--- config.mk ---
export PLATFORM = asap7
export DESIGN_NAME = matrix_load_sequencer
export DESIGN_NICKNAME = d
export VERILOG_FILES = /design/src/rtl/matrix_load_sequencer_pkg.sv /design/src/rtl/matrix_load_sequencer_fifo.sv /design/src/rtl/matrix_load_sequencer.sv
export SDC_FILE = /design/constraint.sdc
export NUM_CORES = 1
export LEC_CHECK = 0
export BUFFER_PORTS_ARGS = -buffer_cell BUFx2_ASAP7_75t_R
export CORE_ASPECT_RATIO = 0.5
export CORE_UTILIZATION = 53
export CORNER = BC
export CTS_CLUSTER_DIAMETER = 40
export DETAILED_ROUTE_END_ITERATION = 6
export HOLD_SLACK_MARGIN = 3.0
export PLACE_DENSITY = 0.89
export SLEW_MARGIN = 30
export SYNTH_ARGS = -nofsm -noshare
export SYNTH_HDL_FRONTEND = slang
export SYNTH_SLANG_ARGS = --single-unit
--- constraint.sdc ---
# times in ps, capacitances in fF
create_clock -name clk -period 220 [get_ports clk]
set_input_delay 22 -clock clk [delete_from_list [all_inputs] [get_ports clk]]
set_output_delay 22 -clock clk [all_outputs]
set_load 3 [all_outputs]
--- src/rtl/matrix_load_sequencer_pkg.sv ---
// Shared widths, sel codes and FSM state encoding for the matrix load sequencer.
package matrix_pkg;
  localparam int DATA_W   = 32;
  localparam int SEL_W    = 6;
  localparam int NUM_ELEM = 18;
  localparam int CMD_SEL  = 18;
  localparam int IDLE_SEL = 63;
  localparam int IDX_W    = 5;

  typedef enum logic [1:0] {
    IDLE,
    CMD,
    WAIT,
    LOAD
  } state_e;
endpackage

--- src/rtl/matrix_load_sequencer_fifo.sv ---
// Element buffer for the load sequencer: synchronous FIFO with flush,
// full/empty/count status and async active-low reset of the control state.
module seq_fifo #(
  parameter int DATA_W = 32,
  parameter int DEPTH  = 4
) (
  input  logic                     clk,
  input  logic                     rst_n,
  input  logic                     flush,
  input  logic                     push,
  input  logic                     pop,
  input  logic [DATA_W-1:0]        wdata,
  output logic [DATA_W-1:0]        rdata,
  output logic                     full,
  output logic                     empty,
  output logic [$clog2(DEPTH):0]   count
);
  localparam int PTR_W = $clog2(DEPTH);

  logic [PTR_W-1:0]  wr_ptr_q, wr_ptr_d;
  logic [PTR_W-1:0]  rd_ptr_q, rd_ptr_d;
  logic [PTR_W:0]    count_q, count_d;
  logic [DATA_W-1:0] mem_q [DEPTH];
  logic              do_push, do_pop;

  assign full  = (count_q == (PTR_W+1)'(DEPTH));
  assign empty = (count_q == '0);
  assign count = count_q;
  assign rdata = mem_q[rd_ptr_q];

  // Flush wins over both ports so a push coinciding with it is dropped.
  always_comb begin
    do_push  = push & ~full & ~flush;
    do_pop   = pop & ~empty & ~flush;
    wr_ptr_d = wr_ptr_q;
    rd_ptr_d = rd_ptr_q;
    count_d  = count_q;
    if (do_push) wr_ptr_d = wr_ptr_q + PTR_W'(1);
    if (do_pop)  rd_ptr_d = rd_ptr_q + PTR_W'(1);
    if (do_push && !do_pop)      count_d = count_q + (PTR_W+1)'(1);
    else if (do_pop && !do_push) count_d = count_q - (PTR_W+1)'(1);
    if (flush) begin
      wr_ptr_d = '0;
      rd_ptr_d = '0;
      count_d  = '0;
    end
  end

  always_ff @(posedge clk or negedge rst_n) begin
    if (!rst_n) begin
      wr_ptr_q <= '0;
      rd_ptr_q <= '0;
      count_q  <= '0;
    end else begin
      wr_ptr_q <= wr_ptr_d;
      rd_ptr_q <= rd_ptr_d;
      count_q  <= count_d;
    end
  end

  always_ff @(posedge clk) begin
    if (do_push) mem_q[wr_ptr_q] <= wdata;
  end
endmodule

--- src/rtl/matrix_load_sequencer.sv ---
// Feeds the ALU matrix sel/eleIn pair: a command slot carrying op, then one
// slot per buffered element, each slot held for HOLD cycles.
module matrix_load_sequencer
  import matrix_pkg::*;
#(
  parameter int HOLD       = 2,
  parameter int FIFO_DEPTH = 4
) (
  input  logic              clk,
  input  logic              reset,
  input  logic              start,
  input  logic [DATA_W-1:0] op,
  input  logic              abort,
  input  logic              in_valid,
  output logic              in_ready,
  input  logic [DATA_W-1:0] in_data,
  output logic [SEL_W-1:0]  sel,
  output logic [DATA_W-1:0] eleIn,
  output logic              busy,
  output logic              done
);
  localparam int HOLD_W = (HOLD > 1) ? $clog2(HOLD) : 1;
  localparam int CNT_W  = $clog2(FIFO_DEPTH) + 1;

  state_e            state_q, state_d;
  logic [IDX_W-1:0]  idx_q, idx_d;
  logic [HOLD_W-1:0] hold_q, hold_d;
  logic [SEL_W-1:0]  sel_q, sel_d;
  logic [DATA_W-1:0] ele_q, ele_d;
  logic              busy_q, busy_d;
  logic              done_q, done_d;
  logic              run_q;

  logic              fifo_push, fifo_pop, fifo_full, fifo_empty;
  logic [DATA_W-1:0] fifo_rdata;
  logic [CNT_W-1:0]  fifo_count_unused;

  // run_q keeps in_ready low until the first clock edge after reset release.
  assign in_ready  = run_q & ~fifo_full;
  assign fifo_push = in_valid & in_ready;

  assign sel   = sel_q;
  assign eleIn = ele_q;
  assign busy  = busy_q;
  assign done  = done_q;

  seq_fifo #(
    .DATA_W (DATA_W),
    .DEPTH  (FIFO_DEPTH)
  ) u_fifo (
    .clk   (clk),
    .rst_n (reset),
    .flush (abort),
    .push  (fifo_push),
    .pop   (fifo_pop),
    .wdata (in_data),
    .rdata (fifo_rdata),
    .full  (fifo_full),
    .empty (fifo_empty),
    .count (fifo_count_unused)
  );

  always_comb begin
    state_d  = state_q;
    idx_d    = idx_q;
    hold_d   = hold_q;
    sel_d    = sel_q;
    ele_d    = ele_q;
    done_d   = 1'b0;
    fifo_pop = 1'b0;
    if (abort) begin
      state_d = IDLE;
      idx_d   = '0;
      hold_d  = '0;
      sel_d   = SEL_W'(IDLE_SEL);
      ele_d   = '0;
    end else begin
      unique case (state_q)
        IDLE: begin
          if (start) begin
            state_d = CMD;
            sel_d   = SEL_W'(CMD_SEL);
            ele_d   = op;
            hold_d  = HOLD_W'(HOLD - 1);
          end
        end
        CMD: begin
          if (hold_q == '0) begin
            state_d = WAIT;
            idx_d   = '0;
            sel_d   = SEL_W'(IDLE_SEL);
          end else begin
            hold_d = hold_q - HOLD_W'(1);
          end
        end
        WAIT: begin
          // Pop now; the element is registered onto eleIn with its sel.
          if (!fifo_empty) begin
            fifo_pop = 1'b1;
            state_d  = LOAD;
            sel_d    = SEL_W'(idx_q);
            ele_d    = fifo_rdata;
            hold_d   = HOLD_W'(HOLD - 1);
          end
        end
        LOAD: begin
          if (hold_q != '0) begin
            hold_d = hold_q - HOLD_W'(1);
          end else if (idx_q == IDX_W'(NUM_ELEM - 1)) begin
            state_d = IDLE;
            done_d  = 1'b1;
            idx_d   = '0;
            sel_d   = SEL_W'(IDLE_SEL);
            ele_d   = '0;
          end else begin
            state_d = WAIT;
            idx_d   = idx_q + IDX_W'(1);
            sel_d   = SEL_W'(IDLE_SEL);
          end
        end
        default: begin
          state_d = IDLE;
          sel_d   = SEL_W'(IDLE_SEL);
          ele_d   = '0;
        end
      endcase
    end
    busy_d = (state_d != IDLE);
  end

  always_ff @(posedge clk or negedge reset) begin
    if (!reset) begin
      state_q <= IDLE;
      idx_q   <= '0;
      hold_q  <= '0;
      sel_q   <= SEL_W'(IDLE_SEL);
      ele_q   <= '0;
      busy_q  <= 1'b0;
      done_q  <= 1'b0;
      run_q   <= 1'b0;
    end else begin
      state_q <= state_d;
      idx_q   <= idx_d;
      hold_q  <= hold_d;
      sel_q   <= sel_d;
      ele_q   <= ele_d;
      busy_q  <= busy_d;
      done_q  <= done_d;
      run_q   <= 1'b1;
    end
  end
endmodule

# ---- Yosys cells after proc, flatten, opt, wreduce, memory -nomap -nowiden
# Memory sizes are Yosys's and may differ from the RTL's.
# Index checks and enable logic that the tools add are counted.
dict set report totals {
  mem_bits_rw 128
  word_cells 99
  reg_bits 56
  input_bits 69
  out_inout_bits 41
  n_memories 1
}
# name words word_bits rd rd_clocked_by_memory_dff write_ports line
set mem_list {}
lappend mem_list {u_fifo.mem_q 4 32 1 0 1 matrix_load_sequencer_fifo.sv:23} ;# logic [DATA_W-1:0] mem_q [DEPTH];
dict set report classes {
  addsub 6
  bitwise 9
  mux 44
  n_eq_ne 11
  reduce_logical 17
}
# op count
set op_table {}
lappend op_table {{2-to-1 mux 32 bit} 5}
lappend op_table {{case mux 32 bit (3 select lines)} 1}
lappend op_table {{2-to-1 mux 6 bit} 4}
lappend op_table {{2-to-1 mux 2 bit} 10}
lappend op_table {{2-to-1 mux 5 bit} 4}
lappend op_table {{!= test 3 bit, second input constant} 6}
lappend op_table {{case mux 6 bit (3 select lines)} 1}
lappend op_table {{2-to-1 mux 1 bit} 13}
lappend op_table {{case mux 5 bit (2 select lines)} 1}
lappend op_table {{2-to-1 mux 3 bit} 3}
lappend op_table {{case mux 2 bit (4 select lines)} 1}
lappend op_table {{bitwise AND 1 bit} 6}
lappend op_table {{AND reduction 3 bit} 2}
lappend op_table {{nonzero test 2 bit} 3}
lappend op_table {{nonzero test 3 bit} 2}
lappend op_table {{adder 5 x 1 -> 5 bit, second input constant} 1}
lappend op_table {{equality test 5 bit, second input constant} 1}
lappend op_table {{AND reduction 5 bit} 1}
lappend op_table {{adder 2 x 1 -> 2 bit, second input constant} 2}
lappend op_table {{equality test 2 bit, second input constant} 2}
lappend op_table {{nonzero test 4 bit} 1}
lappend op_table {{adder 3 x 1 -> 3 bit, second input constant} 1}
lappend op_table {{equality test 3 bit, second input constant} 1}
lappend op_table {{logical NOT 3 bit} 1}
lappend op_table {{10 further kinds} 14}

# ---- Longest topological paths before layout
dict set report depth {
  ltp_word 11
  mapped_depth 9
  mapped_depth_nobuf 8
}

# ---- By module
# Synthesis repeated with hierarchy kept, for this count alone.
dict set report hier_totals {
  cells_unflattened 943
  hier_area_um2 132.707
}
# module instances seq_area_each_um2 cells_per_inst area_per_inst_um2
set by_module_without_submodules {}
lappend by_module_without_submodules {seq_fifo 1 39.978 695 93.793}
lappend by_module_without_submodules {matrix_load_sequencer 1 18.575 248 38.914}

# ---- Worst setup path before layout
# OpenSTA, ideal clock, no wires.
dict set report synth_timing {
  path_kind {flip-flop to flip-flop}
  from {register u_fifo.count_q[0] (netlist: u_fifo.count[0])}
  to {register u_fifo.count_q[2] (netlist: u_fifo.count[2])}
  n_path_buf 0
  path_slack_ps 8.3
  setup_ps 6.0
  stages_incl_launch_ff 9
  arrival_ps 205.7
  synth_period_minus_slack_ps 211.7
  required_ps 214.0
  path_cell_list {DFFASRHQNx1 -> AND2x2 -> AO21x2 -> OR3x1 -> FAx1 -> INVx1 -> AND4x1 -> OA21x2 -> OR4x1}
}
dict set report synth_via {
  elab_chain_cells 10
  elab_cells_between_ends 23
  classes_between {add/sub: 2; eq/ne: 1; mux: 6; bitwise: 8; reduce/logical: 6}
}
# element line
set synth_lines {}
lappend synth_lines {{start: declaration} matrix_load_sequencer_fifo.sv:22} ;# logic [PTR_W:0] count_q, count_d;
lappend synth_lines {{start signal: assignment} matrix_load_sequencer_fifo.sv:57} ;# count_q <= count_d;
lappend synth_lines {{logical NOT 3 bit} matrix_load_sequencer_fifo.sv:27} ;# assign empty = (count_q == '0);
lappend synth_lines {{2-to-1 mux 1 bit} matrix_load_sequencer.sv:98} ;# if (!fifo_empty) begin
lappend synth_lines {{2-to-1 mux 1 bit} matrix_load_sequencer.sv:78} ;# unique case (state_q)
lappend synth_lines {{2-to-1 mux 1 bit} matrix_load_sequencer.sv:71} ;# if (abort) begin
lappend synth_lines {{bitwise AND 1 bit (2 in a row)} matrix_load_sequencer_fifo.sv:34} ;# do_pop = pop & ~empty & ~flush;
lappend synth_lines {{logical NOT 1 bit} matrix_load_sequencer_fifo.sv:40} ;# if (do_push && !do_pop) count_d = count_q + (PTR_W+1)'(1);
lappend synth_lines {{logical AND 1 bit} matrix_load_sequencer_fifo.sv:40}
lappend synth_lines {{2-to-1 mux 3 bit} matrix_load_sequencer_fifo.sv:40}
lappend synth_lines {{2-to-1 mux 3 bit} matrix_load_sequencer_fifo.sv:42} ;# if (flush) begin
# Parallel ways exist; a longest one is shown, timed or not. The select of a mux whose other input is x is not followed.
# A chain may end at the register's enable or synchronous reset.

# ---- Final worst setup path
dict set report layout_timing {
  from {register u_fifo.count_q[0] (netlist: u_fifo.count[0])}
  to {memory u_fifo.mem_q[3][26]}
}
dict set report layout_via {
  elab_chain_cells 8
}
# element line
set layout_lines {}
lappend layout_lines {{equality test 3 bit (*)} matrix_load_sequencer_fifo.sv:26} ;# assign full = (count_q == (PTR_W+1)'(DEPTH));
lappend layout_lines {{NOT 1 bit (*)} {matrix_load_sequencer_fifo.sv:33, matrix_load_sequencer.sv:39}}
lappend layout_lines {{bitwise AND 1 bit} matrix_load_sequencer.sv:39} ;# assign in_ready = run_q & ~fifo_full;
lappend layout_lines {{bitwise AND 1 bit} matrix_load_sequencer.sv:40} ;# assign fifo_push = in_valid & in_ready;
lappend layout_lines {{bitwise AND 1 bit (*) (2 in a row)} matrix_load_sequencer_fifo.sv:33} ;# do_push = push & ~full & ~flush;
lappend layout_lines {{2-to-1 mux 1 bit (*)} matrix_load_sequencer_fifo.sv:62} ;# if (do_push) mem_q[wr_ptr_q] <= wdata;
lappend layout_lines {{2-to-1 mux 1 bit (not written as such) (*)} matrix_load_sequencer_fifo.sv:62}
lappend layout_lines {{end: declaration} matrix_load_sequencer_fifo.sv:23}
# Every way passes the cells marked *; elsewhere a longest branch is shown, timed or not.

==> metrics.txt <==
first-pass GRT wire length 4360 um; final setup margin 0.146 ps; Core Footprint 236 um^2; most used routing layer M2; CTS sink count 184; Rows 40; die area 311 um^2; first-pass iteration count of the detailed router 4; cts bufs inserted 17; Filler cells 894; M3 GRT Util 0.228; IO Count 110; most frequent cell after synthesis DFFHQNx1; status completed; IO Port Bufs 109; Pwr per Cell Area 29,000 nW/um^2; post-route clock period utilization 0.999; Worst Skew 7.92 ps; CP Data Required Time 268 ps; Max IR drop VDD 13.3 mV; clk slew on worst S/H paths 11 ps; clock tree buffer depth 2; max incr delay on CP 49 ps; Fin. Hold Viols 0; arrival time worst endpoint 268 ps; Worst Setup End Kind flip-flop; top-area cell type share of the netlist area 0.292; Yosys reg bits 184; hold crit path type input port to flip-flop; CP cell instances AND2x2 -> AO21x2 -> OR4x2 -> BUFx6f -> NAND2x1 -> OA21x2; final net count 1,335; pre-CTS setup slack -7.36 ps; GPL Wtd Cong 0.581; Min Hold Slack 4.51 ps; top cells by area, synth DFFHQNx1, DFFASRHQNx1, OA21x2, NAND2x1, NOR2x1; Vias per Instance 7.31; post-synth cell types 32; synth cell count leaders DFFHQNx1, INVx1, NAND2x1; Final Critical Period 220 ps; Max Slew Vio Count 0; chip width 23.9 um; worst-skew pair later-pin latency 63 ps; end of the critical path u_fifo.mem_q[3][26]; Syn Area/Cell 0.134 um^2; clock root cell BUFx8; vias in the first global route 9,056; area of the multi-input gates 57.5 um^2; reg2reg path depth 6; LEAKAGE 97.6 nW; yosys warns 1; max-cap check violation count 0; Mapped Cells 950; crit-path max FO 35; Synth async-reset ratio 0.304; Ant. Diodes 0; Register Area 58.6 um^2; GRT Overall Usage 0.108; ratio of cells with drive above 1 in the final layout 0.442; CTS tree built; Worst Setup Path Type flip-flop to flip-flop; worst flop-to-flop path endpoint u_fifo.mem_q[3][26]; worst hold stages 4; M4 Use GR 0.0340; Slowest-stage cell, CP DFFASRHQNx1; WL final 2970 um; Starting Density 0.540; overall die height 13.0 um; DRT antenna net count 0; sequential share of the synthesized area 0.459; pin count of the biggest net entering global routing 36; post-DP HPWL 1780 um; CP Launch Type flip-flop; M2 global-route usage 0.234; Final Setup Violations 0; Iter 0 DRT Violations 288; # DRC 0; vias after detailed routing 9,925; grt total ovfl 0; drt wl/cell 2.19 um; Worst Setup SP u_fifo.count[0]; R2R Path Start u_fifo.count[0]; ys flop type DFFHQNx1; FMAX 4.55 GHz; Post-Syn Area 128 um^2; Slew @ Worst Pin 76.8 ps; RSZ-0062 raised after global routing true; slew margin rel. 0.760; reg2reg setup slack 0.1 ps; area grow syn2layout 24.8%; largest area contributor in the netlist DFFHQNx1; H-tree levels 4
## critical path, delay by kind of cell (launching register included)
family / cells / cell delay [ps]
AND/OR/NAND/NOR: 3 / 77
buffers and inverters: 1 / 23
flip-flops: 1 / 49
AO/OA/AOI/OAI: 2 / 43
## kinds of logic (layout without fill, tap and decap cells)
family | Yosys count | after routing | share of synthesized area
adder cells (fa/ha/maj) | 1 | 1 | 0.00160
XOR/XNOR | 4 | 4 | 0.00503
AO/OA/AOI/OAI | 318 | 318 | 0.262
AND/OR/NAND/NOR | 254 | 254 | 0.177
buffers and inverters | 188 | 460 | 0.0960
other | 1 | 57 | 0.000343
flip-flops | 184 | 184 | 0.459
## flip-flops by register name, indices dropped and copies added, names as in the netlist
register / flops
sel: 6
u_fifo.wr_ptr_q: 2
run_q: 1
busy: 1
eleIn: 32
u_fifo.count: 3
idx_q: 5
u_fifo.mem_q: 128
done: 1
hold_q: 1
u_fifo.rd_ptr_q: 2
state_q: 2
## per-stage QoR
step	instance area (um^2)	total power [W]	TNS, ps	std cells	util
finish	159	0.00462	0	1358	0.675
global route	159	0.00473	-42.2	1358	0.675
CTS	156	0.00456	0	1330	0.658
detailed placement	138	0.00310	-132	1173	0.586
global placement	138	0.00308	0	1173	0.586
floorplan	130	0.00286	0	1006	-
## repair_timing
| item | 4_1_cts | 5_1_grt |
|---|---|---|
| pin swaps | 0 | 9 |
| gates cloned | 0 | 4 |
| hold endpoints to repair | 187 | 19 |
| endpoints found under the setup margin | 38 | 26 |
| hold buffers | 124 | 13 |
| setup buffers | 1 | 11 |
| resized for setup | 0 | 31 |
## final cells by class
type / count / share of cell area
timing repair buffer: 307 / 0.157
inverter: 121 / 0.0336
sequential: 184 / 0.367
clock inverter: 14 / 0.0144
tap: 80 / 0.0146
tie: 57 / 0.0156
multi-input combinational: 577 / 0.361
clock buffer: 18 / 0.0361
## layer usage
layer | routed length, um | part of all wire
M7 | 0 | 0
M6 | 2 | 0.00067
M5 | 113 | 0.038
M4 | 424 | 0.14
M3 | 1500 | 0.50
M2 | 934 | 0.31
## where the power goes
| group | internal (W) | leakage, nW | switching, W | total (W) |
|---|---|---|---|---|
| Clock | 0.000811 | 7.13 | 0.000613 | 0.00142 |
| Sequential | 0.00167 | 24.2 | 0.000220 | 0.00189 |
| Combinational | 0.000715 | 66.2 | 0.000593 | 0.00131 |
| Total | 0.00320 | 97.6 | 0.00143 | 0.00462 |
## how the worst min path moves through the flow
stage | slack (ps) | end | startpoint
3_5_place_dp | 39 | sel[5] | sel[5]
3_3_place_gp | 39 | sel[5] | sel[5]
5_1_grt | 3 | eleIn[9] | op[9]
2_1_floorplan | -4 | sel[0] | reset
6_report | 5 | u_fifo.mem_q[3][25] | in_data[25]
4_1_cts | 3 | sel[5] | reset
## layout by cell type (no fill, tap or decap), types with 3 or more instances in the layout
master,count
OAI21x1,5
AND4x1,3
AND2x2,9
BUFx3,42
OR3x1,8
BUFx2,242
INVx5,3
NAND2x2,12
INVx3,4
BUFx6f,14
NOR2x1,101
BUFx12f,4
AOI21x1,6
NAND2x1,90
OR4x1,7
DFFASRHQNx1,56
DFFHQNx1,128
AND3x1,16
AO21x1,81
BUFx16f,16
AO21x2,57
INVx1,119
TIEHIx1,57
OA211x2,37
XNOR2x2,3
OA21x2,99
AO221x1,32
No activity file was read; power rests on OpenSTA's default activity.
